### src/rtl/counter_4b_pkg.sv
// Shared constants for the 4-bit ripple-carry counter and anything that
// needs to agree with it on width and terminal count.
package counter_4b_pkg;

  localparam int unsigned COUNT_W = 4;
  localparam logic [COUNT_W-1:0] COUNT_MAX = 4'hF;

endpackage : counter_4b_pkg

### src/rtl/counter_4b_t_ff_slice.sv
// One synchronous toggle flip-flop with asynchronous active-low clear:
// q inverts on a rising clk edge whenever t is high.
module t_ff_slice (
  input  logic clk,
  input  logic rst_n,
  input  logic t,
  output logic q
);

  // NOTE: sequential state uses non-blocking assignment so every slice samples
  // the pre-edge count, giving a truly synchronous counter with no ripple.
  always_ff @(posedge clk or negedge rst_n) begin
    if (!rst_n) begin
      q <= 1'b0;
    end else if (t) begin
      q <= ~q;
    end
  end

endmodule : t_ff_slice

### src/rtl/counter_4b.sv
// Free-running 4-bit synchronous up-counter built from T flip-flops, with
// a combinational ripple carry that is high only while the count is 15.
module counter_4b
  import counter_4b_pkg::*;
(
  input  logic clk,
  input  logic rst_n,
  output logic Qa,
  output logic Qb,
  output logic Qc,
  output logic Qd,
  output logic Rc
);

  logic [COUNT_W-1:0] count;
  logic [COUNT_W-1:0] t_en;

  // Each bit toggles when every lower bit is 1 (the carry into that bit).
  assign t_en[0] = 1'b1;
  assign t_en[1] = count[0];
  assign t_en[2] = count[0] & count[1];
  assign t_en[3] = count[0] & count[1] & count[2];

  t_ff_slice u_slice_a (.clk(clk), .rst_n(rst_n), .t(t_en[0]), .q(count[0]));
  t_ff_slice u_slice_b (.clk(clk), .rst_n(rst_n), .t(t_en[1]), .q(count[1]));
  t_ff_slice u_slice_c (.clk(clk), .rst_n(rst_n), .t(t_en[2]), .q(count[2]));
  t_ff_slice u_slice_d (.clk(clk), .rst_n(rst_n), .t(t_en[3]), .q(count[3]));

  assign Qa = count[0];
  assign Qb = count[1];
  assign Qc = count[2];
  assign Qd = count[3];

  assign Rc = (count == COUNT_MAX);

endmodule : counter_4b

### config.mk
export PLATFORM = asap7
export DESIGN_NAME = counter_4b
export DESIGN_NICKNAME = d
export VERILOG_FILES = /design/src/rtl/counter_4b_pkg.sv /design/src/rtl/counter_4b_t_ff_slice.sv /design/src/rtl/counter_4b.sv
export SDC_FILE = /design/constraint.sdc
export NUM_CORES = 1
export LEC_CHECK = 0
export ABC_AREA = 1
export BUFFER_PORTS_ARGS = -buffer_cell BUFx2_ASAP7_75t_R
export CAP_MARGIN = 30
export CORE_AREA = 1.2 1.2 5.3 5.5
export CORNER = BC
export DETAILED_ROUTE_END_ITERATION = 8
export DIE_AREA = 0 0 6.5 6.7
export PLACE_DENSITY = 0.48
export SKIP_CTS_REPAIR_TIMING = 1
export SLEW_MARGIN = 20
export SYNTH_ARGS = -nofsm -noshare
export SYNTH_HDL_FRONTEND = slang
export SYNTH_SLANG_ARGS = --single-unit
### constraint.sdc
# times in ps, capacitances in fF
create_clock -name clk -period 300 [get_ports clk]
set_input_delay 60 -clock clk [delete_from_list [all_inputs] [get_ports clk]]
set_output_delay 60 -clock clk [all_outputs]
set_load 5 [all_outputs]
Yosys cells after proc, flatten, opt, wreduce, memory -nomap -nowiden
Index checks and enable logic that the tools add are counted.

Equality and inequality tests: 1. Bitwise gates (word level): 6.

Operator list (count): 4-bit equality test, second input constant (1); 1-bit inverter (4); 1-bit bitwise AND (2).

Flip-flop bits (word level): 4. Input port bits: 2. Output and inout bits: 5. Logic and storage cells: 11.

Logic depth before layout (Yosys ltp)
Gate-level depths: netlist (run 1).

Depth in word-level cells: 2. Depth in mapped cells: 3. Mapped depth without buffers: 3.

Modules after synthesis
Synthesis (run 1) repeated with hierarchy kept, for this count alone.

Cells, all modules: 23. Area total of the unflattened synthesis: 3.106 µm².

Modules (own cells, without submodules): t_ff_slice (instances 4, cells each 4, area each 0.642 µm², sequential area each 0.379 µm²); counter_4b (instances 1, cells each 7, area each 0.539 µm², sequential area each 0.000 µm²).

Worst setup path after synthesis (run 1)
Ideal clock, no wire load.

Kind: reg2out. From: reg u_slice_a.q. To: out Rc. Data arrival time: 87.0 ps. Required time: 240.0 ps. Slack: 153.0 ps. Stages on the path, launching flop included: 3. Path buffers: 0. Cells stage by stage: DFFASRHQNx1 NOR2x2 AND2x4.

Cells in the longest elaborated chain, start to end: 1.

RTL lines: from (decl) (RTL line counter_4b_t_ff_slice.sv:7) `output logic q`; from (signal assigned) (RTL line counter_4b_t_ff_slice.sv:16) `q <= ~q;`; 4-bit equality test (RTL line counter_4b.sv:34) `assign Rc = (count == COUNT_MAX);`; to (decl) (RTL line counter_4b.sv:12) `output logic Rc`.

Every way passes these cells.

Worst setup path after layout (run 1)
Ends and elaborated chain as after synthesis.

==> results.yml, run 1 <==
yosys:
  ys_ff_latch: 4
  synth_cell_type_count: 9
  synth_area_per_cell_sq_um: 0.170
  synth_flop_cell: "DFFASRHQNx1"
  yosys_warnings: 1
  yosysMostFrequentCell: "DFFASRHQNx1"
  yosysSeqAreaShare_pct: 55.6
  async_flop_share_pct: 100
  yosys.area.top_type: "DFFASRHQNx1"
  synthCells: 16
  synth_common_cells: "DFFASRHQNx1, INVx1, INVx2, NOR2x2, XOR2x2"
  netlist_area_sq_um: 2.73
  yosysTopAreaCellShare_pct: 55.6
  synth_area_leaders: "DFFASRHQNx1, XOR2x2, NOR2x2"
detailed_routing:
  wl_m2_um: 18
  wl_per_cell_um: 0.741
  wl_m3_um: 14
  via_per_inst: 2.97
  dr.pass1.iters: 1
  via_count: 172
  drc: 0
  drtIter0Drc: 0
  drt_wl_total_um: 43
  wl_m4_um: 9
  ant_nets: 0
timing:
  rsz0062_at_grt: "no"
  finalCritPeriodShare_pct: 64.7
  fmax_mhz: 5150
  setup_tns_ps: 0
  worst_clock_skew_ps: 0.519
  slew_headroom_pct: 86.9
  worst_pin_slew_ps: 41.8
  setup_viol: 0
  finalHoldViolations: 0
  slew_viol_final: 0
  period_needed_ps: 194
final_layout:
  nFillCells: 89
  instances_no_fill: 58
  area.sequential_sq_um: 1.52
  drive_gt1_share_pct: 57.1
  utilization_pct: 26.8
  multi_input_area_sq_um: 0.962
  syn2layout_area_growth_pct: 61.0
  diodes: 0
  fin_area_sq_um: 4.39
  finalNetCount: 32
floorplanning:
  fp.dieW_um: 6.50
  start_util_pct: 16.6
  rows: 15
  core_area_sq_um: 16.4
  dieArea_sq_um: 43.6
  ioPinCount: 7
  die_h_um: 6.70
clock_network:
  htree_num_levels: 1
  cts_buffers: 3
  clockBufferDepth: 2
  cts_root_buf: "BUFx2"
  clk_pin_slew_ps: 7
  clk_latency_ps: 25
  cts_tree: "built"
  cts_num_sinks: 4
pwr:
  sw_frac_of_total_pct: 23.2
  p_clk_share_pct: 58.6
  seq_power_share_pct: 38.2
  peakVddDrop_mv: 1.59
  internal_power_w: 0.0000266
  power_density_mw_per_mm2: 7890
  p_comb_share_pct: 3.2
  switchingPower_w: 0.00000805
  power_leakage_nw: 1.92
place:
  port_buffers: 6
  gp_congestion: 0.486
  placed_cell_area_sq_um: 4.17
  dpl.hpwl_um: 36.5
  place_inst: 55
grt:
  grt_pass1_wl_um: 72
  grt_max_degree: 5
  grt_pass1_vias: 169
  grtUsageTotal_pct: 1.56
  overflow: 0
worst_setup_path:
  worstRegToRegCells: 2
  crit_family: "flip-flops"
  crit_slowest_cell: "DFFASRHQNx1"
  worstPathCellList: "NOR2x2 -> AND2x4 -> BUFx2"
  slowest_delay_ps: 54
  path_class: "reg -> out"
  startpoint_type: "flop"
  cp_max_fo: 4
  cp-end-kind: "output pin"
  path_buf_inv: 1
  crit_required_ps: 240
  critical_path_depth: 3
  crit_arrival_ps: 134
outcome:
  outcome: "completed"
run:
  cap_violations: 0
worst_hold_path:
  hold_path_class: "in -> async"
worst reg2reg max path, stage by stage, from the launching register on:
cell and delay, ps:
DFFASRHQNx1 54, NOR2x2 17, XOR2x2 27
logic make-up (layout without fill, tap and decap cells):
kind of cell	after synthesis	after routing	share of synthesized area (%)
AOI/OAI and AO/OA	1	1	4.28
DFF	4	4	55.6
xor gates and xnor gates	2	2	11.8
and+or+nand+nor	4	4	19.3
buffers and inverters	4	13	7.49
other	1	4	1.60
power by group through the flow:
stage	Sequential [W]	Combinational (W)	Clock (W)
after floorplan	0.0000134	0.000000461	0
after global routing	0.0000132	0.00000122	0.0000220
final	0.0000132	0.00000110	0.0000203
after CTS	0.0000132	0.00000107	0.0000207
after global placement	0.0000134	0.00000104	0
after detailed placement	0.0000134	0.00000107	0
area by class of cell:
class	instances	share of cell area, %
multi-input cells	7	21.9
well taps	30	19.9
clock buffers	3	4.98
repair buffers	6	9.97
inverters	4	4.65
tie cells	4	3.99
flip-flops and latches	4	34.6
sequential cells by signal (all words and copies together) (netlist names):
signal,cells
u_slice_a.q,1
u_slice_b.q,1
u_slice_c.q,1
u_slice_d.q,1
through the flow:
| step | worst slack [ps] | total power (W) | hold slack [ps] |
|---|---|---|---|
| after detailed placement | 133 | 0.0000144 | 44.7 |
| after global routing | 102 | 0.0000365 | 29.4 |
| after global placement | 134 | 0.0000144 | 43.1 |
| after CTS | 106 | 0.0000350 | 29.5 |
| after floorplan | 153 | 0.0000138 | 41.7 |
| final | 106 | 0.0000346 | 30.1 |
metal layers:
layer,vias to the layer above,global-route usage (%)
M7,-,0
M6,0,0
M5,0,0.309
M4,2,2.91
M3,18,1.83
M2,88,2.92
M1,64,-
cell usage in the layout, fill, tap and decap left out, drive strengths merged:
| cell | instances |
|---|---|
| TIEHI | 4 |
| AOI21 | 1 |
| NOR2 | 3 |
| DFFASRHQN | 4 |
| BUF | 9 |
| XOR2 | 2 |
| AND2 | 1 |
| INV | 4 |
worst paths after layout:
check,startpoint,end,slack [ps]
worst min register to register,u_slice_a.q,u_slice_a.q,43
worst max register to register,u_slice_a.q,u_slice_c.q,188
worst min-delay path,rst_n,u_slice_d.q,30
max in group asynchronous,rst_n,u_slice_b.q,260
min in group clk,u_slice_a.q,u_slice_a.q,43
worst max-delay path,u_slice_a.q,Rc,106
Power figures use the tool's default switching activity.
==> inputs of run 2 (changes only) <==
PLACE_DENSITY = 0.49   (was 0.48)
clock period = 160 ps   (was 300 ps; I/O delays follow)
==> run 2 against run 1 <==
- core utilization is 2.6 points higher
- worst setup slack worse by 100 ps
- flip-flop and latch count unchanged
- routed wire length rose by 16%
- non-clock buffer count grew 5
- cell count up 8.6%
==> results.yml, run 2 (same netlist as run 1, synthesis figures left out) <==
outcome:
  outcome: "completed"
final_layout:
  layout_common_cells: "BUFx2, BUFx3, DFFASRHQNx1, TIEHIx1"
  finalNetCount: 37
  diodes: 0
  final_common_cell: "BUFx2"
  utilization_pct: 29.3
  fin_area_sq_um: 4.81
  drive_gt1_share_pct: 63.6
  syn2layout_area_growth_pct: 76.5
timing:
  fmax_mhz: 6430
  layout_setup_ws_ps: 4.41
  finalHoldViolations: 0
  slew_headroom_pct: 90.8
  setup_viol: 0
  slew_viol_final: 0
  worst_clock_skew_ps: 0.484
  finalCritPeriodShare_pct: 97.2
  worst_pin_slew_ps: 29.3
  period_needed_ps: 156
detailed_routing:
  via_per_inst: 2.86
  ant_nets: 0
  wl_m3_um: 21
  wl_m2_um: 19
  drt_wl_total_um: 50
  dr.pass1.iters: 2
  wl_per_cell_um: 0.794
  wl_m4_um: 9
  drc: 0
  drtIter0Drc: 8
  via_count: 180
floorplanning:
  die_h_um: 6.70
  core_area_sq_um: 16.4
  rows: 15
  dieArea_sq_um: 43.6
  fp.dieW_um: 6.50
  start_util_pct: 16.6
  ioPinCount: 7
worst_setup_path:
  reg2reg_to: "u_slice_c.q"
  slowest_delay_ps: 47
  cp_max_fo: 3
  crit_arrival_ps: 124
  path_class: "reg -> out"
  reg2reg_from: "u_slice_b.q"
  cp-end-kind: "output pin"
  crit_slowest_cell: "DFFASRHQNx1"
  crit_required_ps: 128
  worstRegToRegCells: 3
  regToRegSetupSlack_ps: 48
  worstPathCellList: "NOR2x2 -> AND2x4 -> BUFx2"
  startpoint_type: "flop"
place:
  dp_slack_ps: 20.2
  placed_cell_area_sq_um: 4.17
  gp_congestion: 0.483
  dpl.hpwl_um: 37.1
  port_buffers: 6
clock_network:
  cts_root_buf: "BUFx2"
  clk_latency_ps: 25
  htree_num_levels: 1
  cts_buffers: 3
  cts_num_sinks: 4
  clk_pin_slew_ps: 7
  clockBufferDepth: 2
  cts_tree: "built"
pwr:
  finalPower_w: 0.0000666
  power_leakage_nw: 2.43
  power_density_mw_per_mm2: 13800
  peakVddDrop_mv: 2.15
grt:
  grt_max_degree: 5
  overflow: 0
  grt_pass1_wl_um: 79
  grt_pass1_vias: 185
  grtUsageTotal_pct: 1.69
worst_hold_path:
  hold_path_class: "in -> async"
run:
  cap_violations: 0
run 2: stage by stage:
step / TNS, ps / std cells / hold WS [ps]
detailed placement: 0 / 55 / 29.7
global route: -0.298 / 63 / 12.5
floorplan: 0 / 19 / 15.1
CTS: -7.08 / 58 / 0.830
finish: 0 / 63 / 13.2
global placement: 0 / 55 / 29.1
run 2: worst max-delay path by stage:
stage / startpoint / end / slack [ps] / depth (start not counted)
after CTS: u_slice_a.q / Rc / -7 / 3
after detailed placement: u_slice_a.q / Rc / 20 / 3
after global placement: u_slice_a.q / Rc / 22 / 3
after global routing: u_slice_a.q / Rc / -0.3 / 3
after floorplan: u_slice_a.q / Rc / 41 / 2
final: u_slice_b.q / Rc / 4 / 3
run 2: final cells by class:
cell class	count	area, sq um
Tie cell	4	0.175
Tap cell	30	0.875
Timing Repair Buffer	11	0.860
Multi-Input combinational cell	7	0.962
Fill cell	91	11.6
Clock buffer	3	0.219
Sequential cell	4	1.52
Inverter	4	0.204
run 2: worst max-delay path: cells and delay by family, from the launching register on:
kind / cells / cell delay, ps
AND/OR/NAND/NOR: 2 / 32
buffers and inverters: 1 / 19
flip-flops: 1 / 47
run 2: where the power goes:
group	total, W	internal (W)	leakage, nW	switching, W
sequential	0.0000248	0.0000248	0.445	0
combinational	0.00000259	0.000000841	1.86	0.00000175
clock	0.0000392	0.0000246	0.130	0.0000146
run 2: layer usage:
metal | up-vias | GRT usage (%)
M7 | - | 0
M6 | 0 | 0
M5 | 0 | 0.617
M4 | 2 | 3.10
M3 | 11 | 2.29
M2 | 93 | 2.66
M1 | 74 | -
==> inputs of run 3 (changes only) <==
PLACE_DENSITY = 0.34   (was 0.49)
==> run 3 against run 2 <==
- clock power up 2%
- power up 1.3%
- final area decreased by 0.91%
- non-clock buffer count decreased by 1
- largest cell class unchanged
- routed wire length shrank 2.0%
- flip-flop and latch count is the same
- core utilization fell by 0.27 points
- first-iteration DRC count down 100%
- maximum frequency is 0.49% higher
- critical endpoint unchanged
==> results.yml, run 3 (same netlist as run 1, synthesis figures left out) <==
clock_network:
  htree_num_levels: 1
  cts_buffers: 3
  clockBufferDepth: 2
  clk_pin_slew_ps: 7
  cts_num_sinks: 4
  cts_tree: "built"
  clk_latency_ps: 25
  cts_root_buf: "BUFx2"
pwr:
  power_density_mw_per_mm2: 14100
  finalPower_w: 0.0000674
  power_leakage_nw: 2.40
  peakVddDrop_mv: 1.50
grt:
  overflow: 0
  grt_pass1_vias: 181
  grt_pass1_wl_um: 73
  grt_max_degree: 5
  grtUsageTotal_pct: 1.68
final_layout:
  nFillCells: 94
  final_common_cell: "BUFx2"
  layout_common_cells: "BUFx2, DFFASRHQNx1, TIEHIx1, BUFx3"
  syn2layout_area_growth_pct: 74.9
  multi_input_area_sq_um: 0.962
  area.sequential_sq_um: 1.52
  drive_gt1_share_pct: 62.5
  diodes: 0
  finalNetCount: 36
detailed_routing:
  wl_m3_um: 18
  ant_nets: 0
  drtIter0Drc: 0
  via_per_inst: 3.08
  wl_per_cell_um: 0.790
  drc: 0
  routed.top_layer: "M5"
  wl_m4_um: 6
  wl_m2_um: 21
  drt_wl_total_um: 49
  via_count: 191
  dr.pass1.iters: 1
worst_setup_path:
  startpoint_type: "flop"
  crit_slowest_cell: "DFFASRHQNx1"
  cp_max_fo: 3
  path_class: "reg -> out"
  cp-end-kind: "output pin"
  crit_required_ps: 128
  crit_arrival_ps: 123
  slowest_delay_ps: 50
  worstRegToRegCells: 3
  worstPathCellList: "NOR2x2 -> AND2x4 -> BUFx4f"
floorplanning:
  die_h_um: 6.70
  core_area_sq_um: 16.4
  ioPinCount: 7
  start_util_pct: 16.6
  fp.dieW_um: 6.50
  dieArea_sq_um: 43.6
  rows: 15
timing:
  rsz0062_at_grt: "no"
  fmax_mhz: 6460
  slew_headroom_pct: 89.7
  worst_pin_slew_ps: 33.0
  setup_viol: 0
  worst_clock_skew_ps: 0.777
  finalHoldViolations: 0
  hold_slack_ps: 12.6
  period_needed_ps: 155
  slew_viol_final: 0
  finalCritPeriodShare_pct: 96.8
  setup_tns_ps: 0
place:
  dpl.hpwl_um: 37.9
  port_buffers: 6
  gp_congestion: 0.447
outcome:
  outcome: "completed"
run:
  cap_violations: 0
worst_hold_path:
  hold_path_class: "in -> async"
run 3: cell count changes in the layout (fill, tap and decap cells not counted), sizes merged:
cell / change
BUF: -1
run 3: through the flow:
stage	utilization (%)	cell area (sq um)	instances	setup WS, ps
final	29.1	4.77	62	5.17
after global routing	29.1	4.77	62	0.522
after CTS	26.8	4.39	58	-7.82
after detailed placement	25.4	4.17	55	20.0
after global placement	25.4	4.17	55	20.7
after floorplan	-	2.86	19	41.0
run 3: path summary, 6_finish.rpt:
check / slack [ps] / startpoint / endpoint
max: 5 / u_slice_a.q / Rc
min: 13 / rst_n / u_slice_d.q
max reg2reg: 43 / u_slice_a.q / u_slice_c.q
min reg2reg: 39 / u_slice_a.q / u_slice_a.q
max in group asynchronous: 137 / rst_n / u_slice_a.q
min in group clk: 39 / u_slice_a.q / u_slice_a.q
run 3: layout make-up:
cell class                 instances  share of cell area, %
clock buffer                       3                   4.59
inverter                           4                   4.28
multi-input combinational          7                   20.2
sequential                         4                   31.8
tap                               30                   18.3
tie                                4                   3.67
timing repair buffer              10                   17.1
run 3: power by group:
group / internal (W) / total, W / leakage, nW / switching [W]
Clock: 0.0000247 / 0.0000401 / 0.130 / 0.0000154
Combinational: 0.000000841 / 0.00000257 / 1.82 / 0.00000173
Sequential: 0.0000247 / 0.0000247 / 0.445 / 0
Total: 0.0000503 / 0.0000674 / 2.40 / 0.0000172
run 3: per-layer routing:
| metal | up-vias | track usage, % |
|---|---|---|
| M1 | 72 | - |
| M2 | 101 | 2.66 |
| M3 | 12 | 2.29 |
| M4 | 6 | 1.65 |
| M5 | 0 | 2.06 |
| M6 | 0 | 0 |
| M7 | - | 0 |
run 3: critical path: cells and delay by family, from the launching register on:
kind	cells	cell delay (ps)
DFF	1	50
and+or+nand+nor	2	32
buffers and inverters	1	15
